**config.mk**
```make
export PLATFORM = asap7
export DESIGN_NAME = vc_output_arbiter
export DESIGN_NICKNAME = d
export VERILOG_FILES = /design/src/rtl/vc_output_arbiter.sv
export SDC_FILE = /design/constraint.sdc
export NUM_CORES = 1
export LEC_CHECK = 0
export ABC_CLOCK_PERIOD_IN_PS = 1130
export CAP_MARGIN = 20
export CORE_AREA = 1 1 22.5 22.7
export CORNER = BC
export CTS_BUF_LIST = BUFx2_ASAP7_75t_R
export DETAILED_ROUTE_END_ITERATION = 16
export DIE_AREA = 0 0 23.5 23.7
export DONT_BUFFER_PORTS = 1
export GPL_ROUTABILITY_DRIVEN = 0
export GPL_TIMING_DRIVEN = 1
export HOLD_SLACK_MARGIN = 10.0
export PLACE_DENSITY_LB_ADDON = 0.2
export SLEW_MARGIN = 20
export SYNTH_ARGS = -nofsm -noshare
export SYNTH_HDL_FRONTEND = slang
export SYNTH_SLANG_ARGS = --single-unit
```
**constraint.sdc**
```tcl
# times in ps, capacitances in fF
create_clock -name clk -period 1130 [get_ports clk]
set_input_delay 169.5 -clock clk [delete_from_list [all_inputs] [get_ports clk]]
set_output_delay 169.5 -clock clk [all_outputs]
set_load 2 [all_outputs]
```
**src/rtl/vc_output_arbiter.sv**
```systemverilog
// -----------------------------------------------------------------------------
// vc_output_arbiter
//
// Shares one router output link among NUM_IN input FIFOs. A round-robin pick
// selects a non-empty FIFO, which is then popped one flit per cycle and
// forwarded through a registered output stage. Once a packet's first flit is
// sent, the grant is locked to that FIFO until its tail flit has gone out.
// A credit counter mirrors the free slots in the downstream buffer and gates
// every send.
//
// Ports
//   clk         clock
//   rst         synchronous active-low reset (0 = reset, sampled on posedge)
//   in_data     FIFO front flits, requester i at [i*FLIT_SIZE +: FLIT_SIZE]
//   in_empty    FIFO empty flags
//   in_consume  one-hot pop strobe to the FIFOs (combinational)
//   out_data    forwarded flit (registered, holds when out_valid=0)
//   out_valid   out_data valid this cycle (registered, one pulse per flit)
//   credit_in   downstream returned one slot (one-cycle pulse)
//   grant       current packet owner, one-hot; 0 when idle (registered)
//   cred_err    sticky: credit returned while counter already full
// -----------------------------------------------------------------------------
module vc_output_arbiter #(
  parameter int NUM_IN    = 7,
  parameter int FLIT_SIZE = 82,
  parameter int HEAD_BIT  = 81,
  parameter int TAIL_BIT  = 80,
  parameter int CREDITS   = 4,
  parameter int CRED_W    = 3
) (
  input  logic                        clk,
  input  logic                        rst,
  input  logic [NUM_IN*FLIT_SIZE-1:0] in_data,
  input  logic [NUM_IN-1:0]           in_empty,
  output logic [NUM_IN-1:0]           in_consume,
  output logic [FLIT_SIZE-1:0]        out_data,
  output logic                        out_valid,
  input  logic                        credit_in,
  output logic [NUM_IN-1:0]           grant,
  output logic                        cred_err
);

  localparam int IDX_W = (NUM_IN > 1) ? $clog2(NUM_IN) : 1;

  // The head bit is not used for arbitration (the first flit popped while
  // idle starts a packet), but the flag layout must still be consistent.
  if (TAIL_BIT >= FLIT_SIZE || HEAD_BIT >= FLIT_SIZE || HEAD_BIT == TAIL_BIT ||
      CREDITS >= (1 << CRED_W)) begin : g_bad_params
    $error("vc_output_arbiter: inconsistent flit flag or credit parameters");
  end

  typedef enum logic {
    IDLE   = 1'b0,
    LOCKED = 1'b1
  } state_t;

  state_t                 state_q;
  logic [IDX_W-1:0]       rr_ptr_q;
  logic [IDX_W-1:0]       owner_q;
  logic [CRED_W-1:0]      credits_q;
  logic [CRED_W-1:0]      credits_d;
  logic [NUM_IN-1:0]      grant_q;
  logic                   out_valid_q;
  logic [FLIT_SIZE-1:0]   out_data_q;
  logic                   cred_err_q;

  logic                   win_found;
  logic [IDX_W-1:0]       win_idx;
  logic [FLIT_SIZE-1:0]   win_flit;
  logic                   win_tail;
  logic                   send;
  logic                   cred_full;
  logic                   cred_err_set;

  // Index arithmetic modulo NUM_IN (NUM_IN need not be a power of two).
  function automatic logic [IDX_W-1:0] wrap_add(input logic [IDX_W-1:0] base,
                                                input int unsigned       off);
    int unsigned sum;
    sum = 32'(base) + off;
    if (sum >= NUM_IN) sum = sum - NUM_IN;
    return IDX_W'(sum);
  endfunction

  // Candidate selection. While idle, scan from rr_ptr upward with wrap and
  // take the first non-empty FIFO; while locked, only the owner may send.
  always_comb begin
    // NOTE: every variable assigned here gets a default first, so no path can
    // leave it unassigned and infer a latch.
    win_found = 1'b0;
    win_idx   = '0;
    if (state_q == IDLE) begin
      for (int k = 0; k < NUM_IN; k++) begin
        if (!win_found && !in_empty[wrap_add(rr_ptr_q, k)]) begin
          win_found = 1'b1;
          win_idx   = wrap_add(rr_ptr_q, k);
        end
      end
    end else begin
      win_found = !in_empty[owner_q];
      win_idx   = owner_q;
    end
  end

  assign win_flit  = in_data[win_idx*FLIT_SIZE +: FLIT_SIZE];
  assign win_tail  = win_flit[TAIL_BIT];
  assign cred_full = (credits_q == CRED_W'(CREDITS));

  // Popping is suppressed while reset is asserted so no FIFO loses a flit
  // that the reset would then discard.
  assign send = rst && win_found && (credits_q != '0);

  always_comb begin
    in_consume = '0;
    if (send) in_consume[win_idx] = 1'b1;
  end

  // Credit accounting: a send and a returned credit in the same cycle cancel.
  // A lone return on a full counter is a downstream protocol error.
  always_comb begin
    credits_d    = credits_q;
    cred_err_set = 1'b0;
    if (send && !credit_in) begin
      credits_d = credits_q - 1'b1;
    end else if (credit_in && !send) begin
      if (cred_full) cred_err_set = 1'b1;
      else           credits_d    = credits_q + 1'b1;
    end
  end

  always_ff @(posedge clk) begin
    // NOTE: all state here uses non-blocking assignments so every register
    // samples the pre-edge values, independent of statement order.
    if (!rst) begin
      state_q     <= IDLE;
      rr_ptr_q    <= '0;
      owner_q     <= '0;
      credits_q   <= CRED_W'(CREDITS);
      grant_q     <= '0;
      out_valid_q <= 1'b0;
      out_data_q  <= '0;
      cred_err_q  <= 1'b0;
    end else begin
      out_valid_q <= send;
      if (send) out_data_q <= win_flit;
      credits_q <= credits_d;
      if (cred_err_set) cred_err_q <= 1'b1;

      unique case (state_q)
        IDLE: begin
          if (send) begin
            if (win_tail) begin
              // Single-flit packet: no lock, pointer moves past the winner.
              rr_ptr_q <= wrap_add(win_idx, 1);
            end else begin
              state_q  <= LOCKED;
              owner_q  <= win_idx;
              grant_q  <= NUM_IN'(1) << win_idx;
            end
          end
        end
        LOCKED: begin
          if (send && win_tail) begin
            state_q  <= IDLE;
            grant_q  <= '0;
            rr_ptr_q <= wrap_add(owner_q, 1);
          end
        end
        default: state_q <= IDLE;
      endcase
    end
  end

  assign out_data  = out_data_q;
  assign out_valid = out_valid_q;
  assign grant     = grant_q;
  assign cred_err  = cred_err_q;

endmodule

```
**asap7_excerpts/config.mk**
```make
# From asap7/config.mk (excerpt)
# A value set with ?= is a default, which the design's own settings replace.
export DONT_USE_CELLS          = *x1p*_ASAP7* *xp*_ASAP7*
export DONT_USE_CELLS          += SDF* ICG*
export IO_PLACER_H             ?= M4
export IO_PLACER_V             ?= M5
export PLACE_DENSITY ?= 0.60
export MIN_ROUTING_LAYER       ?= M2
export MIN_CLK_ROUTING_LAYER   ?= M4
export MAX_ROUTING_LAYER       ?= M7
```
**asap7_excerpts/tech.lef**
```lef
# From asap7/lef/asap7_tech_1x_201209.lef (excerpt)
LAYER M2
  TYPE ROUTING ;
  DIRECTION HORIZONTAL ;
  WIDTH 0.018 ;
  PITCH 0.045 0.036 ;
END M2
LAYER M3
  TYPE ROUTING ;
  DIRECTION VERTICAL ;
  PITCH 0.036 ;
  WIDTH 0.018 ;
END M3
LAYER M4
  TYPE ROUTING ;
  DIRECTION HORIZONTAL ;
  PITCH 0.048 ;
  WIDTH 0.024 ;
END M4
LAYER M5
  TYPE ROUTING ;
  DIRECTION VERTICAL ;
  PITCH 0.048 ;
  WIDTH 0.024 ;
END M5
LAYER M6
  TYPE ROUTING ;
  DIRECTION HORIZONTAL ;
  PITCH 0.064 ;
  WIDTH 0.032 ;
END M6
LAYER M7
  TYPE ROUTING ;
  DIRECTION VERTICAL ;
  PITCH 0.064 ;
  WIDTH 0.032 ;
  TYPE ROUTING ;
  DIRECTION VERTICAL ;
END M7
# From asap7/lef/asap7sc7p5t_28_R_1x_220121a.lef (excerpt)
SITE asap7sc7p5t
  CLASS CORE ;
  SIZE 0.054 BY 0.270 ;
END asap7sc7p5t
```
**asap7_excerpts/setRC.tcl**
```tcl
# From asap7/setRC.tcl (excerpt)
# Resistance in kohm and capacitance in fF, per um of wire. Final timing uses extracted values instead.
set_layer_rc -layer M2 -resistance 4.62311E-02 -capacitance 1.84542E-01
set_layer_rc -layer M3 -resistance 3.63251E-02 -capacitance 1.53955E-01
set_layer_rc -layer M4 -resistance 2.03083E-02 -capacitance 1.89434E-01
set_layer_rc -layer M5 -resistance 1.93005E-02 -capacitance 1.71593E-01
set_layer_rc -layer M6 -resistance 1.18619E-02 -capacitance 1.76146E-01
set_layer_rc -layer M7 -resistance 1.25311E-02 -capacitance 1.47030E-01
set_wire_rc -signal -resistance 3.23151E-02 -capacitance 1.73323E-01
set_wire_rc -clock -resistance 5.13971E-02 -capacitance 1.44549E-01
```
**asap7_excerpts/cells.lib**
```liberty
/* Excerpt of the cell library that the flow read, with its values unchanged. Cells: for some kinds
   of gate, the type with the most total area after synthesis of run 1. Some cells of the worst
   setup path after layout of run 1 are included. Delay tables are given for some arcs of that path,
   cut to the rows and columns near its slews and loads. All files have the units and conditions of
   the first. Other cells, attributes and tables are omitted. */
/* asap7/lib/NLDM/asap7sc7p5t_AO_RVT_FF_nldm_211120.lib.gz */
library (asap7sc7p5t_AO_RVT_FF_nldm_211120) {
  delay_model : table_lookup;
  capacitive_load_unit (1,ff);
  leakage_power_unit : "1pW";
  time_unit : "1ps";
  voltage_unit : "1V";
  nom_temperature : 0;
  nom_voltage : 0.77;
  operating_conditions (PVT_0P77V_0C) {
    process : 1;
    temperature : 0;
    voltage : 0.77;
  }
  lu_table_template (delay_template_7x7_x1) {
    variable_1 : input_net_transition;
    variable_2 : total_output_net_capacitance;
  }
  cell (AO21x1_ASAP7_75t_R) {
    area : 0.08748;
    leakage_power () {
      value : 82.0151;
    }
    pin (Y) {
      direction : output;
      function : "(A1 * A2) + (B)";
    }
    pin (A1) {
      direction : input;
      capacitance : 0.620008;
      rise_capacitance : 0.620008;
      fall_capacitance : 0.611597;
    }
    pin (A2) {
      direction : input;
      capacitance : 0.634173;
      rise_capacitance : 0.634173;
      fall_capacitance : 0.634001;
    }
    pin (B) {
      direction : input;
      capacitance : 0.634463;
      rise_capacitance : 0.626818;
      fall_capacitance : 0.634463;
    }
  }
  cell (AOI21x1_ASAP7_75t_R) {
    area : 0.11664;
    pin (Y) {
      direction : output;
      function : "(!A1 * !B) + (!A2 * !B)";
      timing () {
        related_pin : "A1";
        timing_sense : negative_unate;
        timing_type : combinational;
        cell_fall (delay_template_7x7_x1) {
          index_1 ("40, 80");
          index_2 ("0.36, 0.72, 1.44, 2.88");
          values ( \
            "10.4824, 11.9973, 14.7353, 19.315", \
            "13.1093, 15.0136, 18.5546, 24.4104" \
          );
        }
      }
    }
    pin (A1) {
      direction : input;
      capacitance : 1.23979;
      rise_capacitance : 1.22328;
      fall_capacitance : 1.23979;
    }
    pin (A2) {
      direction : input;
      capacitance : 1.08977;
      rise_capacitance : 1.08884;
      fall_capacitance : 1.08977;
    }
    pin (B) {
      direction : input;
      capacitance : 1.24162;
      rise_capacitance : 1.24162;
      fall_capacitance : 1.23913;
    }
  }
}
/* asap7/lib/NLDM/asap7sc7p5t_INVBUF_RVT_FF_nldm_220122.lib.gz */
library (asap7sc7p5t_INVBUF_RVT_FF_nldm_211120) {
  lu_table_template (delay_template_7x7_x1) {
    variable_1 : input_net_transition;
    variable_2 : total_output_net_capacitance;
  }
  cell (INVx2_ASAP7_75t_R) {
    area : 0.05832;
    pin (Y) {
      direction : output;
      function : "!A";
      timing () {
        related_pin : "A";
        timing_sense : negative_unate;
        timing_type : combinational;
        cell_fall (delay_template_7x7_x1) {
          index_1 ("160, 320");
          index_2 ("23.04, 46.08");
          values ( \
            "69.041, 104.484", \
            "90.0868, 136.842" \
          );
        }
      }
    }
    pin (A) {
      direction : input;
      capacitance : 1.32045;
      rise_capacitance : 1.31949;
      fall_capacitance : 1.32045;
    }
  }
}
/* asap7/lib/NLDM/asap7sc7p5t_OA_RVT_FF_nldm_211120.lib.gz */
library (asap7sc7p5t_OA_RVT_FF_nldm_211120) {
  lu_table_template (delay_template_7x7_x1) {
    variable_1 : input_net_transition;
    variable_2 : total_output_net_capacitance;
  }
  cell (OA211x2_ASAP7_75t_R) {
    area : 0.11664;
    leakage_power () {
      value : 109.87;
    }
    pin (Y) {
      direction : output;
      function : "(A1 * B * C) + (A2 * B * C)";
    }
    pin (A1) {
      direction : input;
      capacitance : 0.541166;
      rise_capacitance : 0.536639;
      fall_capacitance : 0.541166;
    }
    pin (A2) {
      direction : input;
      capacitance : 0.570419;
      rise_capacitance : 0.570067;
      fall_capacitance : 0.570419;
    }
    pin (B) {
      direction : input;
      capacitance : 0.437017;
      rise_capacitance : 0.437017;
      fall_capacitance : 0.430291;
    }
    pin (C) {
      direction : input;
      capacitance : 0.447261;
      rise_capacitance : 0.447261;
      fall_capacitance : 0.439142;
    }
  }
  cell (OAI21x1_ASAP7_75t_R) {
    area : 0.11664;
    pin (Y) {
      direction : output;
      function : "(!A1 * !A2) + (!B)";
      timing () {
        related_pin : "A2";
        timing_sense : negative_unate;
        timing_type : combinational;
        cell_rise (delay_template_7x7_x1) {
          index_1 ("10, 20, 40, 80");
          index_2 ("23.04, 46.08");
          values ( \
            "65.5727, 123.861", \
            "68.0325, 126.366", \
            "72.717, 131.206", \
            "82.4706, 140.835" \
          );
        }
      }
    }
    pin (A1) {
      direction : input;
      capacitance : 1.23921;
      rise_capacitance : 1.23921;
      fall_capacitance : 1.22492;
    }
    pin (A2) {
      direction : input;
      capacitance : 1.07892;
      rise_capacitance : 1.07761;
      fall_capacitance : 1.07892;
    }
    pin (B) {
      direction : input;
      capacitance : 1.37889;
      rise_capacitance : 1.37827;
      fall_capacitance : 1.37889;
    }
  }
}
/* asap7/lib/NLDM/asap7sc7p5t_SIMPLE_RVT_FF_nldm_211120.lib.gz */
library (asap7sc7p5t_SIMPLE_RVT_FF_nldm_250407) {
  lu_table_template (delay_template_7x7) {
    variable_1 : input_net_transition;
    variable_2 : total_output_net_capacitance;
  }
  cell (AND2x2_ASAP7_75t_R) {
    area : 0.08748;
    cell_leakage_power : 91.3895;
    leakage_power () {
      value : 91.3895;
    }
    pin (Y) {
      direction : output;
      function : "(A * B)";
      timing () {
        related_pin : "A";
        timing_sense : positive_unate;
        timing_type : combinational;
        cell_fall (delay_template_7x7) {
          index_1 ("40, 80, 160, 320");
          index_2 ("1.44, 2.88, 5.76");
          values ( \
            "25.0816, 27.4386, 31.3662", \
            "32.54, 35.0937, 39.1746", \
            "43.3031, 46.1448, 50.5439", \
            "59.4116, 62.6412, 67.507" \
          );
        }
      }
    }
    pin (A) {
      direction : input;
      capacitance : 0.565527;
      rise_capacitance : 0.565527;
      fall_capacitance : 0.554236;
    }
    pin (B) {
      direction : input;
      capacitance : 0.577011;
      rise_capacitance : 0.576139;
      fall_capacitance : 0.577011;
    }
  }
}
/* asap7/lib/NLDM/asap7sc7p5t_SEQ_RVT_FF_nldm_220123.lib */
library (asap7sc7p5t_SEQ_RVT_FF_nldm_220123) {
  cell (DFFHQNx1_ASAP7_75t_R) {
    area : 0.2916;
    leakage_power () {
      value : 150.698;
    }
    pin (QN) {
      direction : output;
      function : "IQN";
    }
    pin (CLK) {
      direction : input;
      capacitance : 0.52201;
      rise_capacitance : 0.517449;
      fall_capacitance : 0.52201;
    }
    pin (D) {
      direction : input;
      capacitance : 0.62135;
      rise_capacitance : 0.62135;
      fall_capacitance : 0.619256;
    }
    ff (IQN,IQNN) {
      clocked_on : "CLK";
      next_state : "!D";
    }
  }
}
```
### The excerpt's cells in the synthesized netlist of run 1

Instances and area
* DFFHQNx1: number 101, total area 29.452 µm²
* AND2x2: number 310, total area 27.119 µm²
* AO21x1: number 168, total area 14.697 µm²
* OA211x2: number 90, total area 10.498 µm²
* OAI21x1: number 10, total area 1.166 µm²
* AOI21x1: number 9, total area 1.050 µm²
* INVx2: number 2, total area 0.117 µm²
* other types (39): number 698, total area 72.142 µm²
* all cells: number 1388, total area 156.239 µm²

### Cell delays on the worst setup path of the routed design of run 1

Loads are pin plus wire capacitance. Wire resistance can move a delay away from a plain table lookup.

* path type: register -> output
* launch clock arrival: 56.5 ps

Arc by arc
* DFFHQNx1: timing arc CLK -> QN, edges rise -> rise, wire delay to the input 0.0 ps, slew at the input 40.5 ps, output load 25.83 fF, cell delay 107.5 ps, output arrival 164.0 ps
* NOR2x1: timing arc A -> Y, edges rise -> fall, wire delay to the input 7.9 ps, slew at the input 171.2 ps, output load 8.48 fF, cell delay 62.5 ps, output arrival 234.4 ps
* AND2x2: timing arc A -> Y, edges fall -> fall, wire delay to the input 0.9 ps, slew at the input 82.6 ps, output load 1.79 fF, cell delay 33.5 ps, output arrival 268.8 ps
* AOI221x1: timing arc C -> Y, edges fall -> rise, wire delay to the input 0.1 ps, slew at the input 10.5 ps, output load 3.20 fF, cell delay 19.9 ps, output arrival 288.8 ps
* AND3x1: timing arc C -> Y, edges rise -> rise, wire delay to the input 0.6 ps, slew at the input 37.9 ps, output load 1.14 fF, cell delay 22.1 ps, output arrival 311.4 ps
* AND5x2: timing arc E -> Y, edges rise -> rise, wire delay to the input 0.1 ps, slew at the input 12.2 ps, output load 13.12 fF, cell delay 47.7 ps, output arrival 359.2 ps
* AOI21x1: timing arc A1 -> Y, edges rise -> fall, wire delay to the input 1.3 ps, slew at the input 48.3 ps, output load 1.18 fF, cell delay 14.4 ps, output arrival 374.9 ps
* OAI21x1: timing arc A2 -> Y, edges fall -> rise, wire delay to the input 0.1 ps, slew at the input 21.4 ps, output load 27.54 fF, cell delay 73.2 ps, output arrival 448.2 ps
* INVx2: timing arc A -> Y, edges rise -> fall, wire delay to the input 1.4 ps, slew at the input 176.4 ps, output load 30.08 fF, cell delay 78.8 ps, output arrival 528.4 ps
* AND3x1: timing arc A -> Y, edges fall -> fall, wire delay to the input 1.8 ps, slew at the input 120.2 ps, output load 26.92 fF, cell delay 74.7 ps, output arrival 604.9 ps

* arrival time: 620.8 ps
* required time: 960.5 ps
* slack: 339.7 ps

==> results.md, run 1 <==
* Dpl hpwl at 4463 um
* Final hold violations at 0
* Starting Density at 33.74%
* Num rows at 80
* R2R Setup Slk at 427 ps
* DR WL M4 at approximately 880 um
* Largest net degree at the start of global routing at 98
* Clock sink total at 101
* Cell area after synthesis at 156.2 um2
* Seq/Total Area, Yosys at 18.85%
* Worst setup SP type: register
* Crit Path Max Fanout at 34
* First-pass iteration count of the detailed router at 4
* Commonest cells post-synth: AND2x2 (310), AO21x1 (168), BUFx2 (115)
* RR Startpoint: rr_ptr_q[1]
* Achievable frequency at 1.265 GHz
* Min-delay src: grant[2]
* Skew-Pair Late Insertion Delay at 58 ps
* Seq cells post-synth at 101
* Top cells by area, synth: DFFHQNx1 (19%), AND2x2 (17%), AO21x1 (9.4%), AO32x1 (6.9%), OA211x2 (6.7%)
* Final setup vio count at 0
* Worst setup path class: reg -> out
* Setup ws final at 339.7 ps
* DR vias at 13,695
* Yosys cell types at between 40 and 50
* Setup TNS at 0 ps
* Cts-stage hold buffer count at 0
* P&R area growth vs syn at -2.044%
* Port Buffers at 0
* Mapped Cells at 1,388
* Reg2reg end: out_data[77]
* Routed WL per cell at 4.047 um
* Maximum clock insertion buffer count at 2
* Non-Filler Instances at 1,433
* Inst Count DP at 1,413
* Worst Hold Depth at 2
* Pre-CTS setup slack at 351.6 ps
* Setup bufs post-CTS at 0
* Cell type with the highest aggregate area in the netlist: DFFHQNx1
* Core area at 463.1 um2
* Average size of a mapped cell at 0.1126 um2
* R2R cell count at 12
* H-tree Lvls at 3
* Final wirelength at 5800 um
* Period minus WS final at 790.3 ps
* Syn Nets at 1,972
* Share of cells above drive strength 1 at 45.09%
* Fin area at 153.0 um2
* Die height at 23.70 um
* WP data required at between 900 and 1000 ps
* M2 Routed Length at 1964 um
* Fin nets at about 1,900
* Vias/cell at 9.557
* Clock skew at 6.674 ps
* M3 wire len at 2412 um
* Vias in the first global route at 12,400
* DRT iter0 DRCs at 383
* RSZ-0062 raised after global routing: false
* Top-count cell post-synth: AND2x2
* First-pass GRT wire length at around 8000 um
* Gr usage total at 11.84%
* IO Pins at 682
* Critical path capture point type: output pin
* ANT nets after route at 0
* GRT Residual Overflow at 0
* Fillers at 2,192
* CTS tree: built
* Final period util at 69.94%
* Die area at 557.0 um2
* Post-synth ARST share at 0%
* # DRC at 0
* Diode count at 0
* Placed cell area at 150.0 um2
* Rel. slew slack at 10.64%
* Worst-path clk slew at 41 ps
* Most used flip-flop cell after synthesis: DFFHQNx1
* Max-capacitance violation count at 0
* Die X-Extent at roughly 24 um
* Slew Viols, Final at 0
* Sink of the worst hold path: grant[2]
* Slew @ Worst Pin at 286.0 ps
* Worst hold path class: reg -> reg
* Synth warn at 1
* Post-synth top area share at a little under a fifth
* PostCTS Resize Cnt at 0
* Total CTS buffers at 9
* Status: complete, no violations
* Arrival @ worst endpoint at 621 ps
* Clock Tree Root: BUFx2
-- how the worst max path moves through the flow --
stage	cells after the start	slack (ps)	endpoint	startpoint
after floorplan	14	512	in_consume[0]	in_empty[0]
after global placement	9	356	in_consume[6]	in_empty[3]
after detailed placement	9	352	in_consume[6]	in_empty[3]
after CTS	9	299	in_consume[6]	rr_ptr_q[1]
after global routing	9	309	in_consume[5]	rr_ptr_q[1]
final	9	340	in_consume[5]	rr_ptr_q[1]
-- worst max-delay path: stages, from the launching register on --
cell and delay, ps:
DFFHQNx1 108, NOR2x1 63, AND2x2 33, AOI221x1 20, AND3x1 22, AND5x2 48, AOI21x1 14, OAI21x1 73
INVx2 79, AND3x1 75
-- sequential cells by signal, indices dropped and copies added, names as in the netlist --
| name | flops |
|---|---|
| cred_err | 1 |
| credits_q | 3 |
| grant | 7 |
| out_data | 82 |
| out_valid | 1 |
| owner_q | 3 |
| rr_ptr_q | 3 |
| state_q | 1 |
-- cell usage in the layout (no fill, tap or decap), types with 7 or more instances in the layout --
cell      count
AND2x2      310
AO21x1      168
INVx1       108
DFFHQNx1    101
AO32x1       91
OA211x2      90
OR3x1        81
OA21x2       52
OA31x2       42
AND3x1       27
AO222x2      26
NAND2x1      25
AO221x1      22
AO22x1       20
OAI21x1      10
NOR2x1        9
AOI21x1       9
BUFx2         9
BUFx3         7
-- layer usage --
metal / GRT usage (%) / share of wire (%) / vias up
M1: - / - / 4846
M2: 23.97 / 34 / 7087
M3: 21.10 / 42 / 1343
M4: 7.164 / 15 / 413
M5: 6.540 / 9.3 / 2
M6: 0.07702 / 0.069 / 4
M7: 0 / 0 / -
-- logic make-up after synthesis --
group	share of synthesized area [%]
xor+xnor	0.7186
simple gates	27.69
flops	18.85
compound gates	42.05
buf+inv	10.69
-- layout make-up --
| type | instances | area [um2] | area share, % |
|---|---|---|---|
| Inverter | 111 | 4.943 | 3.229 |
| Clock inverter | 7 | 1.123 | 0.7335 |
| Sequential cell | 101 | 29.45 | 19.24 |
| Clock buffer | 9 | 0.6561 | 0.4287 |
| Multi-Input combinational cell | 1033 | 110.1 | 71.94 |
| Timing Repair Buffer | 12 | 2.100 | 1.372 |
| Tap cell | 160 | 4.666 | 3.048 |
-- metrics by stage --
stage               utilization [%]  hold slack, ps
finish                        33.05           52.80
global route                  33.05           54.06
CTS                           32.77           53.14
detailed placement            32.39           51.09
global placement              32.35           51.18
floorplan                         -           48.78
Power of run 1 is not shown: default switching activity piles up to over one toggle a cycle in this logic, so the estimate is an artifact.
==> run 2: changes to the inputs <==
--- a/config.mk
+++ b/config.mk
@@ -5,7 +5,7 @@
 export SDC_FILE = /design/constraint.sdc
 export NUM_CORES = 1
 export LEC_CHECK = 0
-export ABC_CLOCK_PERIOD_IN_PS = 1130
+export ABC_CLOCK_PERIOD_IN_PS = 760
 export CAP_MARGIN = 20
 export CORE_AREA = 1 1 22.5 22.7
 export CORNER = BC
==> constraint.sdc (replaced) <==
# times in ps, capacitances in fF
create_clock -name clk -period 760 [get_ports clk]
set_input_delay 114 -clock clk [delete_from_list [all_inputs] [get_ports clk]]
set_output_delay 114 -clock clk [all_outputs]
set_load 2 [all_outputs]
==> results.md, run 2 (same netlist as run 1, synthesis figures left out) <==
* Final wirelength at 6012 um (was 5800 um)
* Diode count at 0 (unchanged)
* Worst-path clk slew at 38 ps (was 41 ps)
* CP Cell Sequence: INVx5 > OA211x2 > AOI21x1 > OA21x2 > AND5x2 > OA21x2 > OA31x2 > AND2x2 > AND3x1 (was NOR2x1 > AND2x2 > AOI221x1 > AND3x1 > AND5x2 > AOI21x1 > OAI21x1 > INVx2 > AND3x1)
* Worst Hold Depth at 2 (unchanged)
* Largest register FFs at 82 (unchanged)
* M2 Routed Length at 1947 um (was 1964 um)
* Reg2reg end: state_q (was out_data[77])
* Final setup vio count at 0 (unchanged)
* Cell family with most CP delay: simple AND/OR/NAND/NOR gates (unchanged)
* ANT nets after route at 0 (unchanged)
* Worst setup path class: reg -> out (unchanged)
* Worst hold path class: reg -> reg (unchanged)
* CP dominant cell by count: OA21x2 (was AND3x1)
* H-tree Lvls at 3 (unchanged)
* Most common cell after layout, fill and taps aside: AND2x2 (unchanged)
* Arrival @ worst endpoint at 607 ps (was 621 ps)
* Cts-stage hold buffer count at 0 (unchanged)
* Dpl hpwl at 4567 um (was 4463 um)
* R2R cell count at 13 (was 12)
* CTS tree: built (unchanged)
* Final hold violations at 0 (unchanged)
* Status: complete, no violations (unchanged)
* Critical path capture point type: output pin (unchanged)
* R2R Setup Slk at 85 ps (was 427 ps)
* Register area at 29.45 um2 (unchanged)
* IO Pins at 682 (unchanged)
* Crit Path Max Fanout at 38 (was 34)
* Sink of the worst hold path: cred_err (was grant[2])
* PostCTS Resize Cnt at 0 (unchanged)
* Die X-Extent at 23.50 um (unchanged)
* DR vias at 13,892 (was 13,695)
* Die area at 557.0 um2 (unchanged)
* M3 wire len at 2467 um (was 2412 um)
* Routed WL per cell at 4.192 um (was 4.047 um)
* RR Startpoint: rr_ptr_q[0] (was rr_ptr_q[1])
* Final period util at 94.85%
* Min-delay src: cred_err (was grant[2])
* Num rows at 80 (unchanged)
* Max incr delay on CP at 112 ps (was 108 ps)
* P&R area growth vs syn at -2.641% (was -2.044%)
* Clock Tree Root: BUFx2 (unchanged)
* Pre-CTS setup slack at 123.5 ps (was 351.6 ps)
* Maximum clock insertion buffer count at 2 (unchanged)
* Starting Density at 33.74% (unchanged)
* Setup ws final at 39.11 ps (was 339.7 ps)
* Max-capacitance violation count at 0 (unchanged)
* Total CTS buffers at 9 (unchanged)
* Clock sink total at 101 (unchanged)
* Slew Viols, Final at 0 (unchanged)
* RSZ-0062 raised after global routing: false (unchanged)
* WP buf/inv at 1 (unchanged)
* Share of cells above drive strength 1 at 45.13% (was 45.09%)
* Largest net degree at the start of global routing at 118 (was 98)
* Fin nets at 1,854 (was 1,852)
* Gr usage total at 12.32% (was 11.84%)
* Slew @ Worst Pin at 254.2 ps (was 286.0 ps)
* Skew-Pair Late Insertion Delay at 58 ps (about the same)
* Setup TNS at 0 ps (unchanged)
* Clock skew at 5.376 ps (was 6.674 ps)
* Most frequent cells in the layout: AND2x2 (310), AO21x1 (168), INVx1 (108), DFFHQNx1 (101), AO32x1 (91) (unchanged)
* Setup bufs post-CTS at 0 (unchanged)
* Core area at 463.1 um2 (unchanged)
* Footprint of the multi-input gates at 110.1 um2 (unchanged)
* First-pass iteration count of the detailed router at 4 (unchanged)
* DRT iter0 DRCs at 365 (was 383)
* DR WL M4 at 1006 um (was 880 um)
* Fillers at 2,216 (was 2,192)
* CP max-delay cell: DFFHQNx1 (unchanged)
* Die height at 23.70 um (unchanged)
* # DRC at 0 (unchanged)
* Rel. slew slack at 20.57% (was 10.64%)
* Inst Count DP at 1,418 (was 1,413)
* Worst setup SP type: register (unchanged)
* Achievable frequency at 1.387 GHz
* Period minus WS final at a little over 700 ps
* First-pass GRT wire length at 8312 um (was 8021 um)
* Vias/cell at 9.688 (was 9.557)
* WP data required at 646 ps (was 961 ps)
* Port Buffers at 0 (unchanged)
* GRT Residual Overflow at 0 (unchanged)
* Vias in the first global route at 12,480 (was 12,400)
* Non-Filler Instances at 1,434 (was 1,433)
## run 2: cell types whose count changed in the layout (fill, tap and decap cells not counted), sizes merged
cell / before / now
INV: 116 / 115
CKINVDC: 2 / 1
BUF: 21 / 24
## run 2: through the flow
step / util, % / area (um2) / hold WS [ps]
final: 32.85 / 152.1 / 54.55
after global routing: 32.85 / 152.1 / 57.20
after CTS: 32.78 / 151.8 / 55.32
after detailed placement: 32.48 / 150.4 / 53.27
after global placement: 32.48 / 150.4 / 53.88
after floorplan: - / 156.2 / 48.78
## run 2: area by class of cell
type	count	share of cell area, %
Inverter	111	3.249
Tap cell	160	3.067
Clock inverter	5	0.4217
Timing Repair Buffer	14	1.035
Multi-Input combinational cell	1033	72.39
Clock buffer	10	0.4792
Sequential cell	101	19.36
## run 2: worst max-delay path by stage
stage | end | cells after the start | startpoint
final | in_consume[5] | 9 | rr_ptr_q[0]
after global routing | in_consume[5] | 9 | rr_ptr_q[0]
after CTS | in_consume[5] | 9 | rr_ptr_q[0]
after detailed placement | in_consume[5] | 9 | rr_ptr_q[0]
after global placement | in_consume[5] | 9 | rr_ptr_q[0]
after floorplan | in_consume[0] | 14 | in_empty[0]
## run 2: tightest hold or removal path: stages (launching register included)
cell and delay [ps]:
DFFHQNx1 39, INVx1 12, OA21x2 18
## run 2: metal layers
metal | GRT usage (%) | up-vias
M6 | 0.1761 | 4
M3 | 21.63 | 1441
M5 | 6.785 | 4
M1 | - | 4849
M7 | 0 | -
M2 | 24.36 | 7176
M4 | 8.480 | 418
Power of run 2 is left out for the same reason.
==> run 3: changes to the inputs <==
--- a/config.mk
+++ b/config.mk
@@ -9,7 +9,7 @@
 export CAP_MARGIN = 20
 export CORE_AREA = 1 1 22.5 22.7
 export CORNER = BC
-export CTS_BUF_LIST = BUFx2_ASAP7_75t_R
+export CTS_BUF_LIST = BUFx16f_ASAP7_75t_R
 export DETAILED_ROUTE_END_ITERATION = 16
 export DIE_AREA = 0 0 23.5 23.7
 export DONT_BUFFER_PORTS = 1
==> results.md, run 3 (same netlist as run 1, synthesis figures left out) <==
* H-tree Lvls at 3 (unchanged)
* P&R area growth vs syn at -0.9332% (was -2.641%)
* Rel. slew slack at 19.48% (was 20.57%)
* Share of cells above drive strength 1 at 45.05% (was 45.13%)
* RR Startpoint: rr_ptr_q[0] (unchanged)
* Register area at 29.45 um2 (unchanged)
* GRT Residual Overflow at 0 (unchanged)
* # DRC at 0 (unchanged)
* Final setup vio count at 0 (unchanged)
* Core area at 463.1 um2 (unchanged)
* Largest net degree at the start of global routing at 118 (unchanged)
* Largest register FFs at 82 (unchanged)
* WP data required at 646 ps (about the same)
* DR vias at 13,863 (was 13,892)
* Cts-stage hold buffer count at 0 (unchanged)
* Total CTS buffers at 9 (unchanged)
* Die area at 557.0 um2 (unchanged)
* Status: complete, no violations (unchanged)
* CP dominant cell by count: OA21x2 (unchanged)
* Dpl hpwl at 4567 um (unchanged)
* Worst setup SP type: register (unchanged)
* DRT iter0 DRCs at 375 (was 365)
* First-pass GRT wire length at 8312 um (unchanged)
* DR WL M4 at 991 um (was 1006 um)
* R2R cell count at 13 (unchanged)
* Final hold violations at 0 (unchanged)
* CP max-delay cell: DFFHQNx1 (unchanged)
* CTS tree: built (unchanged)
* Max-capacitance violation count at 0 (unchanged)
* RSZ-0062 raised after global routing: false (unchanged)
* Vias in the first global route at 12,499 (was 12,480)
* Sink of the worst hold path: grant[1] (was cred_err)
* Starting Density at 33.74% (unchanged)
* Gr busiest metal: M2 (unchanged)
* Skew-Pair Late Insertion Delay at 41 ps (was 58 ps)
* Fin area at 154.8 um2 (was 152.1 um2)
* Fillers at 2,201 (was 2,216)
* Achievable frequency at 1.440 GHz (was 1.387 GHz)
* Arrival @ worst endpoint at 580 ps (was 607 ps)
* Crit Path Max Fanout at 38 (unchanged)
* Num rows at 80 (unchanged)
* Critical path capture point type: output pin (unchanged)
* CP Cell Sequence: INVx5 > OA211x2 > AOI21x1 > OA21x2 > AND5x2 > OA21x2 > OA31x2 > AND2x2 > AND3x1 (unchanged)
* Inst Count DP at 1,418 (unchanged)
* Max incr delay on CP at 107 ps (was 112 ps)
* Most frequent cells in the layout: AND2x2 (310), AO21x1 (168), INVx1 (109), DFFHQNx1 (101), AO32x1 (91) (was AND2x2 (310), AO21x1 (168), INVx1 (108), DFFHQNx1 (101), AO32x1 (91))
* Placed cell area at 150.4 um2 (unchanged)
* Slew Viols, Final at 0 (unchanged)
* Period minus WS final at 694.4 ps (was 720.9 ps)
* Vias/cell at 9.667 (was 9.688)
* Routed WL per cell at 4.187 um (was 4.192 um)
* Maximum clock insertion buffer count at 2 (unchanged)
* Worst hold path class: reg -> reg (unchanged)
* Slew @ Worst Pin at 257.7 ps (was 254.2 ps)
* Fin nets at 1,854 (unchanged)
* ANT nets after route at 0 (unchanged)
* Grt M3 use at 21.60% (was 21.63%)
* Die X-Extent at 23.50 um (unchanged)
* Gr usage total at 12.32% (about the same)
* Final period util at 91.37% (was 94.85%)
* PostCTS Resize Cnt at 0 (unchanged)
* First-pass iteration count of the detailed router at 5 (was 4)
* M2 Use GR at 24.37% (was 24.36%)
* Setup bufs post-CTS at 0 (unchanged)
* M3 wire len at 2467 um (unchanged)
* Worst Hold Depth at 2 (unchanged)
* Clock sink total at 101 (unchanged)
* M2 Routed Length at 1949 um (was 1947 um)
* Clock Tree Root: BUFx16f (was BUFx2)
* Hold_ws at 52.14 ps (was 54.55 ps)
* Worst setup path class: reg -> out (unchanged)
* IO Pins at 682 (unchanged)
* Final wirelength at 6004 um (was 6012 um)
* R2R Setup Slk at 91 ps (was 85 ps)
* Footprint of the multi-input gates at 110.1 um2 (unchanged)
* Most common cell after layout, fill and taps aside: AND2x2 (unchanged)
* Worst-path clk slew at 12 ps (was 38 ps)
* Min-delay src: grant[1] (was cred_err)
* Reg2reg end: state_q (unchanged)
* Diode count at 0 (unchanged)
* Die height at 23.70 um (unchanged)
* Port Buffers at 0 (unchanged)
* M4 Use GR at 8.212% (was 8.480%)
* Non-Filler Instances at 1,434 (unchanged)
* Clock skew at 3.803 ps (was 5.376 ps)
* Setup TNS at 0 ps (unchanged)
## run 3: cell types whose count changed in the layout (fill, tap and decap cells not counted)
cell     change
INVx4        -2
INVx1        +1
BUFx2       -10
BUFx16f     +11
## run 3: layer usage
| metal | part of all wire, % | vias up |
|---|---|---|
| M6 | 0.15 | 4 |
| M4 | 17 | 423 |
| M3 | 41 | 1415 |
| M1 | - | 4849 |
| M7 | 0 | - |
| M2 | 32 | 7168 |
| M5 | 9.8 | 4 |
## run 3: layout make-up
cell class	count	area share [%]
Clock buffer	11	2.280
Sequential cell	101	19.03
Clock inverter	4	0.3297
Inverter	111	3.193
Timing Repair Buffer	14	1.017
Multi-Input combinational cell	1033	71.14
Tap cell	160	3.014
## run 3: worst max-delay path: cells and delay by family (launching register included)
family | cells | cell delay [ps]
buffers and inverters | 1 | 35
flip-flops | 1 | 107
AND/OR/NAND/NOR | 3 | 185
AO/OA/AOI/OAI | 5 | 162
## run 3: worst max path at each step
stage | start | end | slack [ps] | cells after the start
2_1_floorplan | in_empty[0] | in_consume[0] | 253 | 14
3_3_place_gp | rr_ptr_q[0] | in_consume[5] | 127 | 9
3_5_place_dp | rr_ptr_q[0] | in_consume[5] | 123 | 9
4_1_cts | rr_ptr_q[0] | in_consume[5] | 75 | 9
5_1_grt | rr_ptr_q[0] | in_consume[5] | 44 | 9
6_report | rr_ptr_q[0] | in_consume[5] | 66 | 9
## run 3: metrics by stage
stage          util (%)  setup WS (ps)
3_3_place_gp      32.48          126.6
6_report          33.43          65.59
3_5_place_dp      32.48          123.5
5_1_grt           33.43          44.46
4_1_cts           33.36          75.30
2_1_floorplan         -          252.8
Power of run 3 is left out for the same reason.
